Note: the PDK is modified. The flow below ran on ASAP7 with modified .lib files, in which the cells' delays, pin capacitances and power were randomly rescaled. The results are therefore not those of the original ASAP7. The other PDK files (.lef, .gds, wire RC) are unchanged.

`src/rtl/dac_frame_rx_if.sv`:
```
// rtl/dac_frame_rx_if.sv - serial frame pins and receive-side result bus (optional counters: DACRX_FRAME_CNT_EN)
interface dac_frame_rx_if #(
  parameter int DATA_W = 16
);
  logic              CS;
  logic              CLK;
  logic              SDI;
  logic [DATA_W-1:0] data;
  logic              valid;
  logic              frame_err;
  logic              busy;
`ifdef DACRX_FRAME_CNT_EN
  logic [15:0]       good_cnt;
  logic [15:0]       err_cnt;

  modport master (output CS, CLK, SDI,
                  input  data, valid, frame_err, busy, good_cnt, err_cnt);
  modport slave  (input  CS, CLK, SDI,
                  output data, valid, frame_err, busy, good_cnt, err_cnt);
`else
  modport master (output CS, CLK, SDI,
                  input  data, valid, frame_err, busy);
  modport slave  (input  CS, CLK, SDI,
                  output data, valid, frame_err, busy);
`endif
endinterface

```
`src/rtl/dac_frame_rx.sv`:
```
// rtl/dac_frame_rx.sv - oversampled 3-wire DAC frame receiver (optional counters: DACRX_FRAME_CNT_EN)
module dac_frame_rx #(
  parameter int DATA_W      = 16,
  parameter int SYNC_STAGES = 2
) (
  input  logic           clk,
  input  logic           nrst,
  dac_frame_rx_if.slave  bus
);

  localparam int              CNT_W    = $clog2(DATA_W + 2);
  localparam logic [CNT_W-1:0] CNT_FULL = CNT_W'(DATA_W);
  localparam logic [CNT_W-1:0] CNT_SAT  = CNT_W'(DATA_W + 1);

  typedef enum logic [1:0] {ARM, IDLE, SHIFT, DONE} state_t;

  logic [SYNC_STAGES-1:0] r_cs_sync;
  logic [SYNC_STAGES-1:0] r_clk_sync;
  logic [SYNC_STAGES-1:0] r_sdi_sync;
  logic                   r_cs_d;
  logic                   r_clk_d;
  state_t                 r_state;
  logic [DATA_W-1:0]      r_shreg;
  logic [CNT_W-1:0]       r_bit_cnt;
  logic [DATA_W-1:0]      r_data;
  logic                   r_valid;
  logic                   r_err;
  logic                   r_busy;

  logic w_cs;
  logic w_clk;
  logic w_sdi;
  logic w_cs_rise;
  logic w_cs_fall;
  logic w_clk_rise;

  // Synchronize the async pins; CS resets low so a frame already open at reset release is never seen as a fall
  always_ff @(posedge clk or negedge nrst) begin
    if (!nrst) begin
      r_cs_sync  <= '0;
      r_clk_sync <= '1;
      r_sdi_sync <= '0;
      r_cs_d     <= 1'b0;
      r_clk_d    <= 1'b1;
    end else begin
      r_cs_sync  <= {r_cs_sync[SYNC_STAGES-2:0], bus.CS};
      r_clk_sync <= {r_clk_sync[SYNC_STAGES-2:0], bus.CLK};
      r_sdi_sync <= {r_sdi_sync[SYNC_STAGES-2:0], bus.SDI};
      r_cs_d     <= w_cs;
      r_clk_d    <= w_clk;
    end
  end

  assign w_cs       = r_cs_sync[SYNC_STAGES-1];
  assign w_clk      = r_clk_sync[SYNC_STAGES-1];
  assign w_sdi      = r_sdi_sync[SYNC_STAGES-1];
  assign w_cs_rise  =  w_cs & ~r_cs_d;
  assign w_cs_fall  = ~w_cs &  r_cs_d;
  assign w_clk_rise =  w_clk & ~r_clk_d;

  // Frame FSM: arm on CS high, shift on CLK rises inside the CS-low window, judge bit count on CS rise
  always_ff @(posedge clk or negedge nrst) begin
    if (!nrst) begin
      r_state   <= ARM;
      r_shreg   <= '0;
      r_bit_cnt <= '0;
      r_data    <= '0;
      r_valid   <= 1'b0;
      r_err     <= 1'b0;
      r_busy    <= 1'b0;
    end else begin
      r_valid <= 1'b0;
      r_err   <= 1'b0;
      case (r_state)
        ARM: begin
          if (w_cs) r_state <= IDLE;
        end
        IDLE: begin
          if (w_cs_fall) begin
            r_state   <= SHIFT;
            r_bit_cnt <= '0;
            r_shreg   <= '0;
            r_busy    <= 1'b1;
          end
        end
        SHIFT: begin
          // A CS rise wins over a coincident CLK rise, so that edge is never counted
          if (w_cs_rise) begin
            r_state <= DONE;
            r_busy  <= 1'b0;
          end else if (w_clk_rise && !w_cs) begin
            r_shreg <= {r_shreg[DATA_W-2:0], w_sdi};
            if (r_bit_cnt != CNT_SAT) r_bit_cnt <= r_bit_cnt + 1'b1;
          end
        end
        DONE: begin
          if (r_bit_cnt == CNT_FULL) begin
            r_data  <= r_shreg;
            r_valid <= 1'b1;
          end else begin
            r_err   <= 1'b1;
          end
          r_state <= IDLE;
        end
        default: begin
          r_state <= ARM;
          r_busy  <= 1'b0;
        end
      endcase
    end
  end

  assign bus.data      = r_data;
  assign bus.valid     = r_valid;
  assign bus.frame_err = r_err;
  assign bus.busy      = r_busy;

`ifdef DACRX_FRAME_CNT_EN
  logic [15:0] r_good_cnt;
  logic [15:0] r_err_cnt;

  // Saturating good/bad frame counters, stepped by the result pulses
  always_ff @(posedge clk or negedge nrst) begin
    if (!nrst) begin
      r_good_cnt <= '0;
      r_err_cnt  <= '0;
    end else begin
      if (r_valid && (r_good_cnt != 16'hFFFF)) r_good_cnt <= r_good_cnt + 16'd1;
      if (r_err   && (r_err_cnt  != 16'hFFFF)) r_err_cnt  <= r_err_cnt  + 16'd1;
    end
  end

  assign bus.good_cnt = r_good_cnt;
  assign bus.err_cnt  = r_err_cnt;
`endif

endmodule
```
`src/flat_wrapper.sv`:
```
// flat-port wrapper written by rule: the top's interface ports become plain ports
module dac_frame_rx_flat 
#(
  parameter int DATA_W      = 16,
  parameter int SYNC_STAGES = 2
)
  (clk, nrst, bus_CS, bus_CLK, bus_SDI, bus_data, bus_valid, bus_frame_err, bus_busy);
  dac_frame_rx_if #(.DATA_W(DATA_W)) bus_i ();
  input  logic clk;
  input  logic nrst;
  input wire logic [$bits(bus_i.CS)-1:0] bus_CS;
  input wire logic [$bits(bus_i.CLK)-1:0] bus_CLK;
  input wire logic [$bits(bus_i.SDI)-1:0] bus_SDI;
  output wire logic [$bits(bus_i.data)-1:0] bus_data;
  output wire logic [$bits(bus_i.valid)-1:0] bus_valid;
  output wire logic [$bits(bus_i.frame_err)-1:0] bus_frame_err;
  output wire logic [$bits(bus_i.busy)-1:0] bus_busy;
  assign bus_i.CS = bus_CS;
  assign bus_i.CLK = bus_CLK;
  assign bus_i.SDI = bus_SDI;
  assign bus_data = bus_i.data;
  assign bus_valid = bus_i.valid;
  assign bus_frame_err = bus_i.frame_err;
  assign bus_busy = bus_i.busy;
  dac_frame_rx #(.DATA_W(DATA_W), .SYNC_STAGES(SYNC_STAGES)) u_core (.clk(clk), .nrst(nrst), .bus(bus_i));
endmodule
```
`config.mk`:
```
export PLATFORM = asap7
export DESIGN_NAME = dac_frame_rx_flat
export DESIGN_NICKNAME = d
export VERILOG_FILES = /design/src/rtl/dac_frame_rx_if.sv /design/src/rtl/dac_frame_rx.sv /design/src/flat_wrapper.sv
export SDC_FILE = /design/constraint.sdc
export NUM_CORES = 1
export LEC_CHECK = 0
export BUFFER_PORTS_ARGS = -buffer_cell BUFx2_ASAP7_75t_R
export CAP_MARGIN = 20
export CELL_PAD_IN_SITES_DETAIL_PLACEMENT = 1
export CELL_PAD_IN_SITES_GLOBAL_PLACEMENT = 1
export CORE_ASPECT_RATIO = 2
export CORE_MARGIN = 1
export CORE_UTILIZATION = 40
export CORNER = TC
export CTS_BUF_LIST = BUFx4_ASAP7_75t_R BUFx8_ASAP7_75t_R BUFx16f_ASAP7_75t_R
export CTS_CLUSTER_DIAMETER = 8
export DETAILED_ROUTE_END_ITERATION = 10
export PLACE_DENSITY = 0.79
export SYNTH_ARGS = -nofsm -noshare
export SYNTH_HDL_FRONTEND = slang
export SYNTH_SLANG_ARGS = --single-unit
export TC_NLDM_LIB_FILES = /design/modified/asap7sc7p5t_AO_RVT_TT_nldm_211120.lib /design/modified/asap7sc7p5t_INVBUF_RVT_TT_nldm_220122.lib /design/modified/asap7sc7p5t_OA_RVT_TT_nldm_211120.lib /design/modified/asap7sc7p5t_SIMPLE_RVT_TT_nldm_211120.lib /design/modified/asap7sc7p5t_SEQ_RVT_TT_nldm_220123.lib
```
`constraint.sdc`:
```
# times in ps, capacitances in fF
create_clock -name clk -period 175 [get_ports clk]
set_input_delay 35 -clock clk [delete_from_list [all_inputs] [get_ports clk]]
set_output_delay 35 -clock clk [all_outputs]
set_load 2 [all_outputs]
```
`asap7_excerpts/config.mk`:
```
# From asap7/config.mk (excerpt)
# The design's config.mk overrides what is set with ?=.
export DONT_USE_CELLS          = *x1p*_ASAP7* *xp*_ASAP7*
export DONT_USE_CELLS          += SDF* ICG*
export IO_PLACER_H             ?= M4
export IO_PLACER_V             ?= M5
export MIN_ROUTING_LAYER       ?= M2
export MIN_CLK_ROUTING_LAYER   ?= M4
export MAX_ROUTING_LAYER       ?= M7
```
`asap7_excerpts/tech.lef`:
```
# From asap7/lef/asap7_tech_1x_201209.lef (excerpt)
LAYER M1
  TYPE ROUTING ;
  DIRECTION VERTICAL ;
  PITCH 0.036 ;
  WIDTH 0.018 ;
END M1
LAYER M2
  TYPE ROUTING ;
  DIRECTION HORIZONTAL ;
  WIDTH 0.018 ;
  PITCH 0.045 0.036 ;
END M2
LAYER M3
  TYPE ROUTING ;
  DIRECTION VERTICAL ;
  PITCH 0.036 ;
  WIDTH 0.018 ;
END M3
LAYER M4
  TYPE ROUTING ;
  DIRECTION HORIZONTAL ;
  PITCH 0.048 ;
  WIDTH 0.024 ;
END M4
LAYER M5
  TYPE ROUTING ;
  DIRECTION VERTICAL ;
  PITCH 0.048 ;
  WIDTH 0.024 ;
END M5
LAYER M6
  TYPE ROUTING ;
  DIRECTION HORIZONTAL ;
  PITCH 0.064 ;
  WIDTH 0.032 ;
END M6
LAYER M7
  TYPE ROUTING ;
  DIRECTION VERTICAL ;
  PITCH 0.064 ;
  WIDTH 0.032 ;
  TYPE ROUTING ;
  DIRECTION VERTICAL ;
END M7
# From asap7/lef/asap7sc7p5t_28_R_1x_220121a.lef (excerpt)
SITE asap7sc7p5t
  CLASS CORE ;
  SIZE 0.054 BY 0.270 ;
END asap7sc7p5t
```
`asap7_excerpts/setRC.tcl`:
```
# From asap7/setRC.tcl (excerpt)
# kohm/um and fF/um, for estimates until the routed wires are extracted.
set_layer_rc -layer M2 -resistance 4.62311E-02 -capacitance 1.84542E-01
set_layer_rc -layer M3 -resistance 3.63251E-02 -capacitance 1.53955E-01
set_layer_rc -layer M4 -resistance 2.03083E-02 -capacitance 1.89434E-01
set_layer_rc -layer M5 -resistance 1.93005E-02 -capacitance 1.71593E-01
set_layer_rc -layer M6 -resistance 1.18619E-02 -capacitance 1.76146E-01
set_layer_rc -layer M7 -resistance 1.25311E-02 -capacitance 1.47030E-01
set_wire_rc -signal -resistance 3.23151E-02 -capacitance 1.73323E-01
set_wire_rc -clock -resistance 5.13971E-02 -capacitance 1.44549E-01
```
`asap7_excerpts/modified/cells.lib`:
```
/* Modified .lib (not the original ASAP7 values) */
/* An excerpt, not the whole library; the values are the modified ones that the flow read. It holds,
   for a selection of cell families, the type with the most total area after synthesis (run 1). Some
   cells of the worst setup path after layout (run 1) are included. Some of that path's arcs have
   their delay table, with only the index points near the path's slews and loads. Further tables are
   examples, with their first few index points only. All files have the units and conditions of the
   first. Everything else is left out. */
/* /design/modified/asap7sc7p5t_AO_RVT_TT_nldm_211120.lib (modified) */
library (asap7sc7p5t_AO_RVT_TT_nldm_211120) {
  delay_model : table_lookup;
  capacitive_load_unit (1,ff);
  leakage_power_unit : "1pW";
  time_unit : "1ps";
  voltage_unit : "1V";
  nom_voltage : 0.7;
  lu_table_template (delay_template_7x7_x1) {
    variable_1 : input_net_transition;
    variable_2 : total_output_net_capacitance;
  }
  cell (AO21x1_ASAP7_75t_R) {
    area : 0.08748;
    leakage_power () {
      value : 61.8798;
    }
    pin (Y) {
      direction : output;
      function : "(A1 * A2) + (B)";
      timing () {
        related_pin : "A1";
        timing_sense : positive_unate;
        timing_type : combinational;
        cell_rise (delay_template_7x7_x1) {
          index_1 ("5, 10");
          index_2 ("0.72, 1.44, 2.88");
          values ( \
            "19.3528, 23.1512, 30.0534", \
            "20.6387, 24.4353, 31.3312" \
          );
        }
      }
    }
    pin (A1) {
      direction : input;
      capacitance : 0.517103;
      rise_capacitance : 0.517103;
      fall_capacitance : 0.509155;
    }
    pin (A2) {
      direction : input;
      capacitance : 0.530119;
      rise_capacitance : 0.530119;
      fall_capacitance : 0.529737;
    }
    pin (B) {
      direction : input;
      capacitance : 0.530785;
      rise_capacitance : 0.524994;
      fall_capacitance : 0.530785;
    }
  }
}
/* /design/modified/asap7sc7p5t_INVBUF_RVT_TT_nldm_220122.lib (modified) */
library (asap7sc7p5t_INVBUF_RVT_TT_nldm_211120) {
  lu_table_template (delay_template_7x7_x1) {
    variable_1 : input_net_transition;
    variable_2 : total_output_net_capacitance;
  }
  cell (BUFx6f_ASAP7_75t_R) {
    area : 0.1458;
    leakage_power () {
      value : 257.841;
    }
    pin (Y) {
      direction : output;
      function : "A";
      timing () {
        related_pin : "A";
        timing_sense : positive_unate;
        timing_type : combinational;
        cell_rise (delay_template_7x7_x1) {
          index_1 ("5, 10, 20");
          index_2 ("11.52, 23.04, 46.08");
          values ( \
            "14.3131, 19.6378, 30.035", \
            "15.4737, 20.7979, 31.2015", \
            "17.67, 22.9894, 33.3363" \
          );
        }
      }
    }
    pin (A) {
      direction : input;
      capacitance : 0.938239;
      rise_capacitance : 0.937318;
      fall_capacitance : 0.938239;
    }
  }
  cell (INVx1_ASAP7_75t_R) {
    area : 0.04374;
    leakage_power () {
      value : 18.4172;
    }
    pin (Y) {
      direction : output;
      function : "!A";
      timing () {
        related_pin : "A";
        timing_sense : negative_unate;
        timing_type : combinational;
        cell_rise (delay_template_7x7_x1) {
          index_1 ("20, 40, 80");
          index_2 ("1.44, 2.88, 5.76");
          values ( \
            "10.23, 14.1803, 21.7465", \
            "13.8681, 18.9182, 26.7745", \
            "18.8426, 25.9563, 36.3941" \
          );
        }
      }
    }
    pin (A) {
      direction : input;
      capacitance : 0.613729;
      rise_capacitance : 0.613729;
      fall_capacitance : 0.613451;
    }
  }
}
/* /design/modified/asap7sc7p5t_OA_RVT_TT_nldm_211120.lib (modified) */
library (asap7sc7p5t_OA_RVT_TT_nldm_211120) {
  lu_table_template (delay_template_7x7_x1) {
    variable_1 : input_net_transition;
    variable_2 : total_output_net_capacitance;
  }
  power_lut_template (power_template_7x7_x1) {
    variable_1 : input_transition_time;
    variable_2 : total_output_net_capacitance;
  }
  cell (OA21x2_ASAP7_75t_R) {
    area : 0.10206;
    pin (Y) {
      direction : output;
      function : "(A1 * B) + (A2 * B)";
      timing () {
        related_pin : "A2";
        timing_sense : positive_unate;
        timing_type : combinational;
        cell_rise (delay_template_7x7_x1) {
          index_1 ("10, 20, 40");
          index_2 ("1.44, 2.88");
          values ( \
            "18.0063, 21.0188", \
            "20.5668, 23.6069", \
            "24.9755, 28.0572" \
          );
        }
      }
    }
    pin (A1) {
      direction : input;
      capacitance : 0.449294;
      rise_capacitance : 0.443187;
      fall_capacitance : 0.449294;
    }
    pin (A2) {
      direction : input;
      capacitance : 0.473762;
      rise_capacitance : 0.472978;
      fall_capacitance : 0.473762;
    }
    pin (B) {
      direction : input;
      capacitance : 0.46385;
      rise_capacitance : 0.46385;
      fall_capacitance : 0.45774;
    }
  }
  cell (OAI22x1_ASAP7_75t_R) {
    area : 0.1458;
    leakage_power () {
      value : 117.882;
    }
    pin (Y) {
      direction : output;
      function : "(!A1 * !A2) + (!B1 * !B2)";
      internal_power () {
        related_pin : "B2";
        when : "(!A1 * A2 * !B1)";
        rise_power (power_template_7x7_x1) {
          index_1 ("5, 10, 20");
          index_2 ("0.72, 1.44");
          values ( \
            "0.367565, 0.368367", \
            "0.361746, 0.361886", \
            "0.356844, 0.358782" \
          );
        }
      }
    }
    pin (A1) {
      direction : input;
      capacitance : 0.866919;
      rise_capacitance : 0.853918;
      fall_capacitance : 0.866919;
    }
    pin (A2) {
      direction : input;
      capacitance : 0.978642;
      rise_capacitance : 0.978642;
      fall_capacitance : 0.977095;
    }
    pin (B1) {
      direction : input;
      capacitance : 0.792786;
      rise_capacitance : 0.791426;
      fall_capacitance : 0.792786;
    }
    pin (B2) {
      direction : input;
      capacitance : 0.90865;
      rise_capacitance : 0.90865;
      fall_capacitance : 0.896103;
    }
  }
}
/* /design/modified/asap7sc7p5t_SIMPLE_RVT_TT_nldm_211120.lib (modified) */
library (asap7sc7p5t_SIMPLE_RVT_TT_nldm_211120) {
  lu_table_template (delay_template_7x7_x1) {
    variable_1 : input_net_transition;
    variable_2 : total_output_net_capacitance;
  }
  power_lut_template (power_template_7x7_x1) {
    variable_1 : input_transition_time;
    variable_2 : total_output_net_capacitance;
  }
  cell (AND3x1_ASAP7_75t_R) {
    area : 0.08748;
    leakage_power () {
      value : 62.4712;
    }
    pin (Y) {
      direction : output;
      function : "(A * B * C)";
    }
    pin (A) {
      direction : input;
      capacitance : 0.660526;
      rise_capacitance : 0.659794;
      fall_capacitance : 0.660526;
    }
    pin (B) {
      direction : input;
      capacitance : 0.619377;
      rise_capacitance : 0.619377;
      fall_capacitance : 0.606033;
    }
    pin (C) {
      direction : input;
      capacitance : 0.618565;
      rise_capacitance : 0.618565;
      fall_capacitance : 0.60399;
    }
  }
  cell (AND4x1_ASAP7_75t_R) {
    area : 0.10206;
    pin (Y) {
      direction : output;
      function : "(A * B * C * D)";
      timing () {
        related_pin : "D";
        timing_sense : positive_unate;
        timing_type : combinational;
        cell_rise (delay_template_7x7_x1) {
          index_1 ("20, 40");
          index_2 ("0.72, 1.44");
          values ( \
            "19.2332, 21.7252", \
            "20.7937, 23.3186" \
          );
        }
      }
    }
    pin (A) {
      direction : input;
      capacitance : 0.665974;
      rise_capacitance : 0.664679;
      fall_capacitance : 0.665974;
    }
    pin (B) {
      direction : input;
      capacitance : 0.618824;
      rise_capacitance : 0.618824;
      fall_capacitance : 0.606109;
    }
    pin (C) {
      direction : input;
      capacitance : 0.61522;
      rise_capacitance : 0.61522;
      fall_capacitance : 0.600421;
    }
    pin (D) {
      direction : input;
      capacitance : 0.635912;
      rise_capacitance : 0.635912;
      fall_capacitance : 0.621378;
    }
  }
  cell (NAND2x1_ASAP7_75t_R) {
    area : 0.08748;
    leakage_power () {
      value : 46.5301;
    }
    pin (Y) {
      direction : output;
      function : "(!A) + (!B)";
      timing () {
        related_pin : "A";
        timing_sense : negative_unate;
        timing_type : combinational;
        cell_rise (delay_template_7x7_x1) {
          index_1 ("5, 10, 20");
          index_2 ("0.72, 1.44");
          values ( \
            "8.92431, 11.4735", \
            "10.3995, 13.0324", \
            "13.5456, 16.1289" \
          );
        }
      }
      internal_power () {
        related_pin : "B";
        rise_power (power_template_7x7_x1) {
          index_1 ("5, 10, 20");
          index_2 ("0.72, 1.44, 2.88");
          values ( \
            "0.126032, 0.131045, 0.135106", \
            "0.121074, 0.125002, 0.129545", \
            "0.116169, 0.119157, 0.123685" \
          );
        }
      }
    }
    pin (A) {
      direction : input;
      capacitance : 0.792146;
      rise_capacitance : 0.792146;
      fall_capacitance : 0.763177;
    }
    pin (B) {
      direction : input;
      capacitance : 0.792265;
      rise_capacitance : 0.791074;
      fall_capacitance : 0.792265;
    }
  }
  cell (NOR2x1_ASAP7_75t_R) {
    area : 0.08748;
    leakage_power () {
      value : 30.3632;
    }
    pin (Y) {
      direction : output;
      function : "(!A * !B)";
      timing () {
        related_pin : "A";
        timing_sense : negative_unate;
        timing_type : combinational;
        cell_rise (delay_template_7x7_x1) {
          index_1 ("5, 10, 20");
          index_2 ("0.72, 1.44, 2.88");
          values ( \
            "9.78094, 12.7377, 18.5626", \
            "11.3655, 14.3456, 20.2008", \
            "13.8814, 17.1975, 23.0841" \
          );
        }
      }
    }
    pin (A) {
      direction : input;
      capacitance : 0.901224;
      rise_capacitance : 0.867369;
      fall_capacitance : 0.901224;
    }
    pin (B) {
      direction : input;
      capacitance : 0.915462;
      rise_capacitance : 0.915462;
      fall_capacitance : 0.913239;
    }
  }
  cell (OR3x1_ASAP7_75t_R) {
    area : 0.08748;
    leakage_power () {
      value : 73.102;
    }
    pin (Y) {
      direction : output;
      function : "(A) + (B) + (C)";
      timing () {
        related_pin : "A";
        timing_sense : positive_unate;
        timing_type : combinational;
        cell_rise (delay_template_7x7_x1) {
          index_1 ("5, 10");
          index_2 ("0.72, 1.44, 2.88");
          values ( \
            "10.7768, 13.2556, 17.9664", \
            "12.1341, 14.6083, 19.3264" \
          );
        }
      }
    }
    pin (A) {
      direction : input;
      capacitance : 0.692066;
      rise_capacitance : 0.692066;
      fall_capacitance : 0.689612;
    }
    pin (B) {
      direction : input;
      capacitance : 0.647083;
      rise_capacitance : 0.633839;
      fall_capacitance : 0.647083;
    }
    pin (C) {
      direction : input;
      capacitance : 0.647417;
      rise_capacitance : 0.632938;
      fall_capacitance : 0.647417;
    }
  }
  cell (TIEHIx1_ASAP7_75t_R) {
    area : 0.04374;
    leakage_power () {
      value : 0.605015;
    }
    pin (H) {
      direction : output;
      function : "1";
    }
  }
}
/* /design/modified/asap7sc7p5t_SEQ_RVT_TT_nldm_220123.lib (modified) */
library (asap7sc7p5t_SEQ_RVT_TT_nldm_220123) {
  lu_table_template (delay_template_7x7) {
    variable_1 : input_net_transition;
    variable_2 : total_output_net_capacitance;
  }
  power_lut_template (passive_power_template_7x1) {
    variable_1 : input_transition_time;
  }
  cell (DFFASRHQNx1_ASAP7_75t_R) {
    area : 0.37908;
    leakage_power () {
      value : 152.934;
    }
    pin (QN) {
      direction : output;
      function : "IQN";
      timing () {
        related_pin : "CLK";
        timing_sense : non_unate;
        timing_type : rising_edge;
        cell_fall (delay_template_7x7) {
          index_1 ("10, 20");
          index_2 ("0.72, 1.44, 2.88");
          values ( \
            "42.1417, 46.6892, 53.7774", \
            "44.7605, 49.3092, 56.3988" \
          );
        }
      }
    }
    pin (CLK) {
      direction : input;
      capacitance : 0.444383;
      rise_capacitance : 0.444383;
      fall_capacitance : 0.442652;
      internal_power () {
        when : "(!D * !RESETN * !SETN * !QN)";
        rise_power (passive_power_template_7x1) {
          index_1 ("5, 10");
          values ( \
            "0.283035, 0.279954" \
          );
        }
      }
    }
    pin (D) {
      direction : input;
      capacitance : 0.539212;
      rise_capacitance : 0.539212;
      fall_capacitance : 0.536405;
    }
    pin (RESETN) {
      direction : input;
      capacitance : 0.710198;
      rise_capacitance : 0.710198;
      fall_capacitance : 0.707831;
    }
    pin (SETN) {
      direction : input;
      capacitance : 1.03627;
      rise_capacitance : 1.03415;
      fall_capacitance : 1.03627;
    }
    ff (IQN,IQNN) {
      clear : "!SETN";
      clocked_on : "CLK";
      next_state : "!D";
      preset : "!RESETN";
    }
  }
}
```
The following results are with the modified .lib, not the original.
Cells and area after synthesis (run 1), for the excerpt's cell types --
Instances and area:
- DFFASRHQNx1 | count 50, total area 18.954 um^2
- OAI22x1 | count 16, total area 2.333 um^2
- OA21x2 | count 20, total area 2.041 um^2
- NAND2x1 | count 20, total area 1.750 um^2
- INVx1 | count 28, total area 1.225 um^2
- BUFx6f | count 3, total area 0.437 um^2
- AO21x1 | count 4, total area 0.350 um^2
- OR3x1 | count 4, total area 0.350 um^2
- AND3x1 | count 3, total area 0.262 um^2
- AND4x1 | count 2, total area 0.204 um^2
- NOR2x1 | count 1, total area 0.087 um^2
- TIEHIx1 | count 1, total area 0.044 um^2
- other types (14) | count 21, total area 2.304 um^2
- total | count 173, total area 30.341 um^2

Cell delays on the worst setup path of the routed design (run 1) --
Loads are pin plus wire capacitance. Wire resistance can move a delay away from a plain table lookup.
Start of the path: kind register to register, clock arrival at the launching flip-flop 37.7 ps
Arcs:
- DFFASRHQNx1 | timing arc CLK->QN, transitions rise->fall, input wire delay 0.0 ps, input transition 18.8 ps, fanout 2, output load 1.27 fF, cell delay 47.9 ps
- INVx1 | timing arc A->Y, transitions fall->rise, input wire delay 0.1 ps, input transition 20.2 ps, fanout 2, output load 1.57 fF, cell delay 10.6 ps
- AND4x1 | timing arc C->Y, transitions rise->rise, input wire delay 0.1 ps, input transition 12.6 ps, fanout 3, output load 3.49 fF, cell delay 26.4 ps
- AND4x1 | timing arc D->Y, transitions rise->rise, input wire delay 0.5 ps, input transition 23.5 ps, fanout 1, output load 1.10 fF, cell delay 20.8 ps
- BUFx6f | timing arc A->Y, transitions rise->rise, input wire delay 0.1 ps, input transition 10.7 ps, fanout 33, output load 23.59 fF, cell delay 17.6 ps
- OA21x2 | timing arc A2->Y, transitions rise->rise, input wire delay 8.0 ps, input transition 37.5 ps, fanout 1, output load 0.80 fF, cell delay 23.0 ps
At the end point: arrival 192.8 ps, data required time 199.0 ps, path slack 6.2 ps

The following results are with the modified .lib, not the original.
==> results of run 1 <==
-- power by group through the flow --
| stage | Clock (uW) | Combinational [uW] | Sequential, uW |
|---|---|---|---|
| 6_report | 168 | 86.9 | 247 |
| 5_1_grt | 181 | 92.8 | 248 |
| 4_1_cts | 173 | 84.3 | 248 |
| 3_5_place_dp | 0 | 81.7 | 255 |
| 3_3_place_gp | 0 | 79.8 | 255 |
| 2_1_floorplan | 0 | 61.9 | 253 |
-- registers in the layout, summed over array words and instances, names as in the netlist, 2 cells and up --
| name | count |
|---|---|
| u_core.bus.data | 16 |
| u_core.r_shreg | 16 |
| u_core.r_bit_cnt | 5 |
| u_core.r_clk_sync | 2 |
| u_core.r_cs_sync | 2 |
| u_core.r_sdi_sync | 2 |
| u_core.r_state | 2 |
-- final timing paths --
check	startpoint	to	slack (ps)	depth (start not counted)
max	u_core.r_bit_cnt[4]	u_core.bus.data[3]	6	5
min	nrst	u_core.bus.data[2]	2	1
max reg2reg	u_core.r_bit_cnt[4]	u_core.bus.data[3]	6	5
min reg2reg	u_core.r_sdi_sync[0]	u_core.r_sdi_sync[1]	35	1
max in group asynchronous	nrst	u_core.bus.data[14]	124	2
min in group clk	bus_SDI	u_core.r_sdi_sync[0]	5	2
-- placed cells by master (no fill, tap or decap) --
master and n:
INVx2 1, NOR2x1 1, OR2x2 1, AOI21x1 3
NAND2x1 20, AND2x2 1, AND4x1 2, OAI21x1 2
DFFASRHQNx1 50, BUFx3 14, AOI22x1 1, AOI211x1 1
AO21x1 4, INVx3 1, OAI22x1 16, AND4x2 1
OR4x1 1, NAND2x2 1, INVx1 28, INVx4 3
TIEHIx1 50, OR3x1 4, BUFx2 26, BUFx4 5
OA21x2 20, AND3x1 3, BUFx6f 2
-- area by class of cell --
| class | count | area share, % |
|---|---|---|
| repair buffers | 42 | 8.948 |
| tie cells | 50 | 5.736 |
| flip-flops and latches | 50 | 49.71 |
| clock inverters | 3 | 0.6501 |
| clock buffers | 5 | 1.338 |
| well taps | 90 | 6.883 |
| multi-input cells | 82 | 23.14 |
| inverters | 30 | 3.595 |
-- metrics by stage --
| step | cell area, um^2 | power (uW) | instances | hold WS (ps) | setup slack, ps |
|---|---|---|---|---|---|
| after floorplan | 32.48 | 314.7 | 222 | 14.20 | 7.837 |
| after detailed placement | 36.97 | 336.3 | 339 | 35.39 | -0.2765 |
| after global routing | 38.13 | 521.6 | 352 | 2.926 | 0.4622 |
| after global placement | 36.97 | 334.4 | 339 | 35.08 | 3.723 |
| after CTS | 38.04 | 505.2 | 351 | 2.379 | 3.379 |
| final | 38.13 | 502.7 | 352 | 1.547 | 6.159 |
-- critical path, stage by stage, from the launching register on --
cell	delay [ps]
DFFASRHQNx1	48
INVx1	11
AND4x1	26
AND4x1	21
BUFx6f	18
OA21x2	23
-- cells by family (layout without fill, tap and decap cells) --
logic type | Yosys count | count (layout) | synth area share (%)
flip-flops | 50 | 50 | 62.47
AO/OA/AOI/OAI | 47 | 47 | 18.55
other | 1 | 50 | 0.1442
AND/OR/NAND/NOR | 35 | 35 | 10.52
buffers and inverters | 40 | 80 | 8.313
-- what timing repair did --
| action | in CTS | in global routing |
|---|---|---|
| setup buffers | 1 | 1 |
| gates cloned | 0 | 0 |
| hold buffers | 3 | 0 |
| endpoints found under the hold margin | 3 | 0 |
| endpoints found under the setup margin | 1 | 1 |
-- cells in the mapped netlist, drive strengths merged --
cell,n
DFFASRHQN,50
INV,30
NAND2,21
OA21,20
OAI22,16
BUF,10
AO21,4
OR3,4
AND3,3
AND4,3
AOI21,3
OAI21,2
AND2,1
AOI211,1
AOI22,1
NOR2,1
OR2,1
OR4,1
TIEHI,1
-- routing by layer --
metal / global-route usage (%) / up-vias
M1: - / 683
M2: 9.642 / 1024
M4: 1.776 / 19
M5: 2.654 / 0
M3: 13.59 / 57
M6: 0 / 0
M7: 0 / -
==> out/results.txt, run 1 <==
startpoint type of the worst setup path - flop
wire length on M3 - 295 um
final antenna-violating net count - 0
area leader, netlist - DFFASRHQNx1
Crit Path Category - reg2reg
power share of the sequential group - 49.2%
Required @ worst endpoint - 199 ps
mean post-synth cell area - 0.1754 um^2
via-per-instance ratio - 5.065
worst skew pair latency - 38 ps
ratio of cells with drive above 1 in the final layout - 29.01%
P&R area growth vs syn - 25.66%
GP Congestion - 0.5163
unique cell type count in the Yosys netlist - 26
Slew @ Worst Pin - 69.32 ps
via count - 1783
die height - 14.32 um
WL M2 - 157 um
I/O pins - 24
top cell type's share of synthesized area - 62.47%
Net Sw Power - 172.2 uW
Tcrit/Tclk final - 96.48%
clock share of power - 33.5%
Max-Cap Viols - 0
CP Capture Type - flop
sw frac - 34.25%
vias in the first global route - 1854
1st-iter DRT viols - 35
ant diodes - 0
grt ovf - 0
crit path DAT - 193 ps
skew final - 3.132 ps
die area - 116.8 um^2
H-tree lvl count - 2
internal power - 330.5 uW
top layer in use - M5
Fillers - 497
final hold violation count - 0
Seq/Total Area, Yosys - 62.47%
DRC - 0
M4 routed WL - 26 um
Port Buffers - 23
Worst-path clk slew - 19 ps
worst-path maximum fanout - 33
CTS Root Cell - BUFx4
sequential cell area - 18.95 um^2
PD cells - 13180 mW/mm^2
area of the multi-input gates - 8.821 um^2
RSZ-0062 raised after global routing - no
Post-Route WL - 498 um
synthesized instance count - 173
setup_tns - 0 ps
Initial Util - 40.92%
clock sinks - 50
WL per Instance - 1.415 um
CTS Buf Count - 5
maximum vdd ir drop - 0.004084 V
fin nets - 266
hpwl dp - 384.6 um
final standard cell utilization of the core - 51.43%
largest net degree at the start of global routing - 34
Synthesis Warnings - 1
synth top area cells - DFFASRHQNx1, OAI22x1, OA21x2
clk buf depth - 2
Placeable Area - 74.14 um^2
worst hold path class - in2async
Post-Syn Area - 30.34 um^2
synthesized flop and latch total - 50
CTS tree - built
Fmax achieved - 5923 MHz
Logic pwr share - 17.3%
fin crit period - 168.8 ps
status - finished clean
First-pass DRT Iterations - 2
normalized max-slew margin - 78.34%
die width - 8.158 um
Total Routing Usage GR - 5.744%
final-report max-slew violation count - 0
leakage - 0.01494 uW
# setup viols final - 0
# rows - 45
Post-CTS Resized - 0
first-pass GRT wire length - 844 um
Power figures use the tool's default switching activity.
==> inputs of run 2 (changes only) <==
--- a/config.mk
+++ b/config.mk
@@ -5,18 +5,19 @@
 export SDC_FILE = /design/constraint.sdc
 export NUM_CORES = 1
 export LEC_CHECK = 0
+export ABC_AREA = 1
 export BUFFER_PORTS_ARGS = -buffer_cell BUFx2_ASAP7_75t_R
 export CAP_MARGIN = 20
 export CELL_PAD_IN_SITES_DETAIL_PLACEMENT = 1
 export CELL_PAD_IN_SITES_GLOBAL_PLACEMENT = 1
 export CORE_ASPECT_RATIO = 2
 export CORE_MARGIN = 1
-export CORE_UTILIZATION = 40
+export CORE_UTILIZATION = 45
 export CORNER = TC
 export CTS_BUF_LIST = BUFx4_ASAP7_75t_R BUFx8_ASAP7_75t_R BUFx16f_ASAP7_75t_R
 export CTS_CLUSTER_DIAMETER = 8
 export DETAILED_ROUTE_END_ITERATION = 10
-export PLACE_DENSITY = 0.79
+export PLACE_DENSITY = 0.86
 export SYNTH_ARGS = -nofsm -noshare
 export SYNTH_HDL_FRONTEND = slang
 export SYNTH_SLANG_ARGS = --single-unit
The following results are with the modified .lib, not the original.
==> out/results.txt, run 2 <==
Post-Route WL - 529 um
slowest cell on the critical path - DFFASRHQNx1
Post-CTS Resized - 0
Post-Syn Area - 33.68 um^2
WL per Instance - 1.378 um
crit-path cells - AND2x2 -> NAND2x2 -> OAI21x1 -> BUFx6f -> AND3x1 -> OAI21x1
# setup viols final - 0
vias in the first global route - 1983
Fillers - 533
crit path to - u_core.r_bit_cnt[4]
Crit Path Category - reg2reg
delay-heaviest family, CP - flip-flops
via-per-instance ratio - 4.997
worst reg2reg path startpoint - u_core.r_cs_sync[1]
Slew @ Worst Pin - 73.40 ps
PD cells - 11510 mW/mm^2
Post-DP Area - 39.47 um^2
hpwl dp - 400.5 um
Initial Util - 45.83%
Worst R2R Setup Slack - 13 ps
normalized max-slew margin - 77.06%
worst hold path class - in2async
CTS Root Cell - BUFx4
clock sinks - 50
synthesized flop and latch total - 50
Seq/Total Area, Yosys - 56.28%
ratio of cells with drive above 1 in the final layout - 32.31%
most frequent cells after synthesis - DFFASRHQNx1, INVx1, AND2x2
area leader, netlist - DFFASRHQNx1
final hold violation count - 0
First-pass DRT Iterations - 2
P&R area growth vs syn - 20.65%
R2R depth - 6
1st-iter DRT viols - 23
Tcrit/Tclk final - 92.51%
CP Capture Type - flop
final antenna-violating net count - 0
Total Routing Usage GR - 6.262%
worst-path maximum fanout - 18
mean post-synth cell area - 0.1611 um^2
Placeable Area - 73.48 um^2
top cell type's share of synthesized area - 56.28%
Synthesis Warnings - 1
CTS tree - built
final-report max-slew violation count - 0
maximum vdd ir drop - 0.003200 V
ant diodes - 0
synthesized instance count - 209
skew final - 3.499 ps
fin crit period - 161.9 ps
ys flop type - DFFASRHQNx1
crit path DAT - 187 ps
H-tree lvl count - 2
setup_tns - 0 ps
worst skew pair latency - 39 ps
Worst-path clk slew - 21 ps
I/O pins - 24
die area - 115.5 um^2
Fmax achieved - 6177 MHz
Required @ worst endpoint - 200 ps
Async SR Flop Fraction - 100.0%
die height - 14.23 um
GP Congestion - 0.4976
clk buf depth - 2
# rows - 45
Port Buffers - 23
first-pass GRT wire length - 902 um
total stage count of the critical path - 6
fin nets - 298
via count - 1919
CP max stage delay - 58 ps
pre-CTS WS - 1.826 ps
most common cell in the netlist - DFFASRHQNx1
Top cell by count, worst path - OAI21x1
RSZ-0062 raised after global routing - no
unique cell type count in the Yosys netlist - 22
Max-Cap Viols - 0
grt ovf - 0
crit path buf inv count - 1
CP Launch Point - u_core.r_cs_sync[1]
CTS Buf Count - 5
cell area after layout - 40.63 um^2
synth top area cells - DFFASRHQNx1, OAI22x1, INVx1
DRC - 0
worst setup margin - 13.11 ps
status - finished clean
startpoint type of the worst setup path - flop
r2r endpoint - u_core.r_bit_cnt[4]
most frequent cells in the layout - DFFASRHQNx1, TIEHIx1, INVx1
leakage - 0.01676 uW
die width - 8.117 um
largest net degree at the start of global routing - 34
## run 2: cell count changes after synthesis, sizes merged, moves of 3 or more
cell   delta
BUF       -3
AND3      +8
AND4      -3
INV      +26
OA21      -3
OR3       -4
NAND3     +4
AND2     +21
NAND2    -11
OAI21     +8
## run 2: what timing repair did
item / in CTS / in global routing
endpoints found under the hold margin: 3 / 0
hold buffers: 3 / 0
setup buffers: 0 / 1
setup endpoints to repair: 0 / 5
## run 2: power by group
group | internal [uW] | switching (uW)
logic | 18.9 | 42.5
clock network | 61.1 | 114
registers | 225 | 6.34
total | 305 | 163
## run 2: worst min-delay path by stage
stage,slack (ps),endpoint,cells after the start,startpoint
final,2,u_core.bus.data[2],1,nrst
after global routing,0.5,u_core.r_sdi_sync[0],2,bus_SDI
after CTS,3,u_core.r_state[0],1,nrst
after detailed placement,35,u_core.r_cs_sync[1],1,u_core.r_cs_sync[0]
after global placement,35,u_core.r_sdi_sync[1],1,u_core.r_sdi_sync[0]
after floorplan,14,u_core.r_clk_d,0,nrst
## run 2: per-layer routing
| layer | track usage (%) | routed length (um) |
|---|---|---|
| M2 | 12.00 | 188 |
| M3 | 14.17 | 296 |
| M4 | 1.670 | 23 |
| M5 | 2.573 | 20 |
| M6 | 0 | 0 |
| M7 | 0 | 0 |
## run 2: area by class of cell
class | count | area [um^2] | share of cell area, %
sequential | 50 | 18.95 | 46.65
multi-input combinational | 95 | 10.59 | 26.05
timing repair buffer | 35 | 2.916 | 7.176
tap | 90 | 2.624 | 6.459
inverter | 56 | 2.566 | 6.315
tie | 50 | 2.187 | 5.382
clock buffer | 5 | 0.5103 | 1.256
clock inverter | 3 | 0.2916 | 0.7176
## run 2: logic make-up (layout without fill, tap and decap cells)
group | after synthesis | count (layout) | synth area share [%]
compound gates | 46 | 46 | 16.41
xor+xnor | 1 | 1 | 0.4762
buf+inv | 63 | 99 | 12.16
flops | 50 | 50 | 56.28
other cells | 1 | 50 | 0.1299
simple gates | 48 | 48 | 14.55
## run 2: stage by stage
stage          total power (uW)  util [%]  instances  hold WS (ps)
2_1_floorplan             282.5         -        258         14.20
3_3_place_gp              294.9     53.71        372         34.77
3_5_place_dp              296.4     53.71        372         35.33
4_1_cts                   471.1     55.10        383         2.982
5_1_grt                   486.0     55.30        384        0.5462
6_report                  467.7     55.30        384         1.763
==> inputs of run 3 (changes only) <==
--- a/config.mk
+++ b/config.mk
@@ -18,6 +18,7 @@
 export CTS_CLUSTER_DIAMETER = 8
 export DETAILED_ROUTE_END_ITERATION = 10
 export PLACE_DENSITY = 0.86
+export REMOVE_ABC_BUFFERS = 1
 export SYNTH_ARGS = -nofsm -noshare
 export SYNTH_HDL_FRONTEND = slang
 export SYNTH_SLANG_ARGS = --single-unit
The following results are with the modified .lib, not the original.
==> out/results.txt, run 3 (synthesis results as in run 2) <==
RSZ-0062 raised after global routing - no
CTS Root Cell - BUFx4
worst setup margin - 5.200 ps
Post-Route WL - 541 um
grt ovf - 0
First-pass DRT Iterations - 3
Fmax achieved - 5889 MHz
die height - 14.23 um
final instance count without filler cells - 383
Required @ worst endpoint - 198 ps
normalized max-slew margin - 76.69%
status - finished clean
fin crit period - 169.8 ps
clock sinks - 50
Tcrit/Tclk final - 97.03%
clk buf depth - 2
Placeable Area - 73.48 um^2
P&R area growth vs syn - 19.83%
startpoint type of the worst setup path - flop
Worst-path clk slew - 18 ps
Cells after DPL - 372
fin nets - 297
largest net degree at the start of global routing - 34
skew final - 2.325 ps
final antenna-violating net count - 0
Crit Path Category - reg2reg
ratio of cells with drive above 1 in the final layout - 32.08%
# hold bufs at CTS - 3
CP Capture Type - flop
worst-path maximum fanout - 33
via-per-instance ratio - 4.979
leakage - 0.01645 uW
CTS Buf Count - 5
final standard cell utilization of the core - 54.92%
worst hold path class - in2async
WL per Instance - 1.413 um
crit path DAT - 193 ps
most frequent cells in the layout - DFFASRHQNx1, TIEHIx1, INVx1
final-report max-slew violation count - 0
CTS tree - built
die width - 8.117 um
# rows - 45
DRC - 0
Post-CTS Resized - 0
Slew @ Worst Pin - 74.58 ps
Initial Util - 45.83%
# setup viols final - 0
Setup Fix Bufs, Post-CTS - 0
first-pass GRT wire length - 930 um
hpwl dp - 413.6 um
GP Congestion - 0.4996
pre-CTS WS - 6.115 ps
1st-iter DRT viols - 23
vias in the first global route - 2011
H-tree lvl count - 2
via count - 1907
Port Buffers - 23
final hold violation count - 0
maximum vdd ir drop - 0.003376 V
PD cells - 11450 mW/mm^2
Max-Cap Viols - 0
I/O pins - 24
die area - 115.5 um^2
ant diodes - 0
Fillers - 524
worst skew pair latency - 37 ps
Total Routing Usage GR - 6.453%
## run 3: cell types whose count changed in the layout (fill, tap and decap cells not counted)
cell,change
INVx3,+1
INVx6,-1
BUFx4,+2
BUFx6f,-3
BUFx3,+2
INVx4,-2
## run 3: where the power goes
group	switching, uW	total (uW)	internal [uW]	leakage, uW
registers	7.53	233	226	0.00397
clock network	98.7	171	72.2	0.000554
logic	40.8	57.9	17.1	0.0119
total	147	462	315	0.0165
## run 3: final cells by class
type / instances / area [um^2] / share of cell area [%]
clock buffers: 7 / 0.7144 / 1.770
clock inverters: 1 / 0.07290 / 0.1806
inverters: 56 / 2.566 / 6.358
multi-input cells: 95 / 10.59 / 26.23
flip-flops and latches: 50 / 18.95 / 46.97
well taps: 90 / 2.624 / 6.503
tie cells: 50 / 2.187 / 5.419
repair buffers: 34 / 2.654 / 6.575
## run 3: final timing paths
kind	start	endpoint	slack, ps	cells past startpoint
max reg2reg	u_core.r_state[0]	u_core.bus.data[0]	5	7
min in group clk	bus_SDI	u_core.r_sdi_sync[0]	8	2
max in group asynchronous	nrst	u_core.bus.data[8]	119	2
min reg2reg	u_core.r_sdi_sync[0]	u_core.r_sdi_sync[1]	34	1
max	u_core.r_state[0]	u_core.bus.data[0]	5	7
min	nrst	u_core.r_bit_cnt[2]	6	1
## run 3: through the flow
step / total power (uW) / cell area (um^2) / TNS (ps) / hold slack, ps
detailed placement: 296.0 / 39.35 / 0 / 35.34
global placement: 294.4 / 39.35 / 0 / 35.05
CTS: 466.6 / 40.36 / 0 / 6.192
finish: 462.2 / 40.36 / 0 / 5.855
floorplan: 275.5 / 34.29 / -285.6 / 14.20
global route: 478.9 / 40.36 / 0 / 4.652
## run 3: critical path, cell delays in order, from the launching register on
cell and delay (ps):
DFFASRHQNx1 64, INVx3 9, NAND2x2 12, INVx2 5
AND3x4 21, AND2x2 17, INVx1 4, OA21x2 17
## run 3: per-layer routing
| layer | routed length (um) | GRT usage, % | vias to the layer above |
|---|---|---|---|
| M6 | 0 | 0 | 0 |
| M3 | 308 | 15.24 | 54 |
| M7 | 0 | 0 | - |
| M5 | 15 | 2.386 | 0 |
| M2 | 189 | 11.46 | 1083 |
| M4 | 27 | 2.131 | 15 |
| M1 | - | - | 755 |
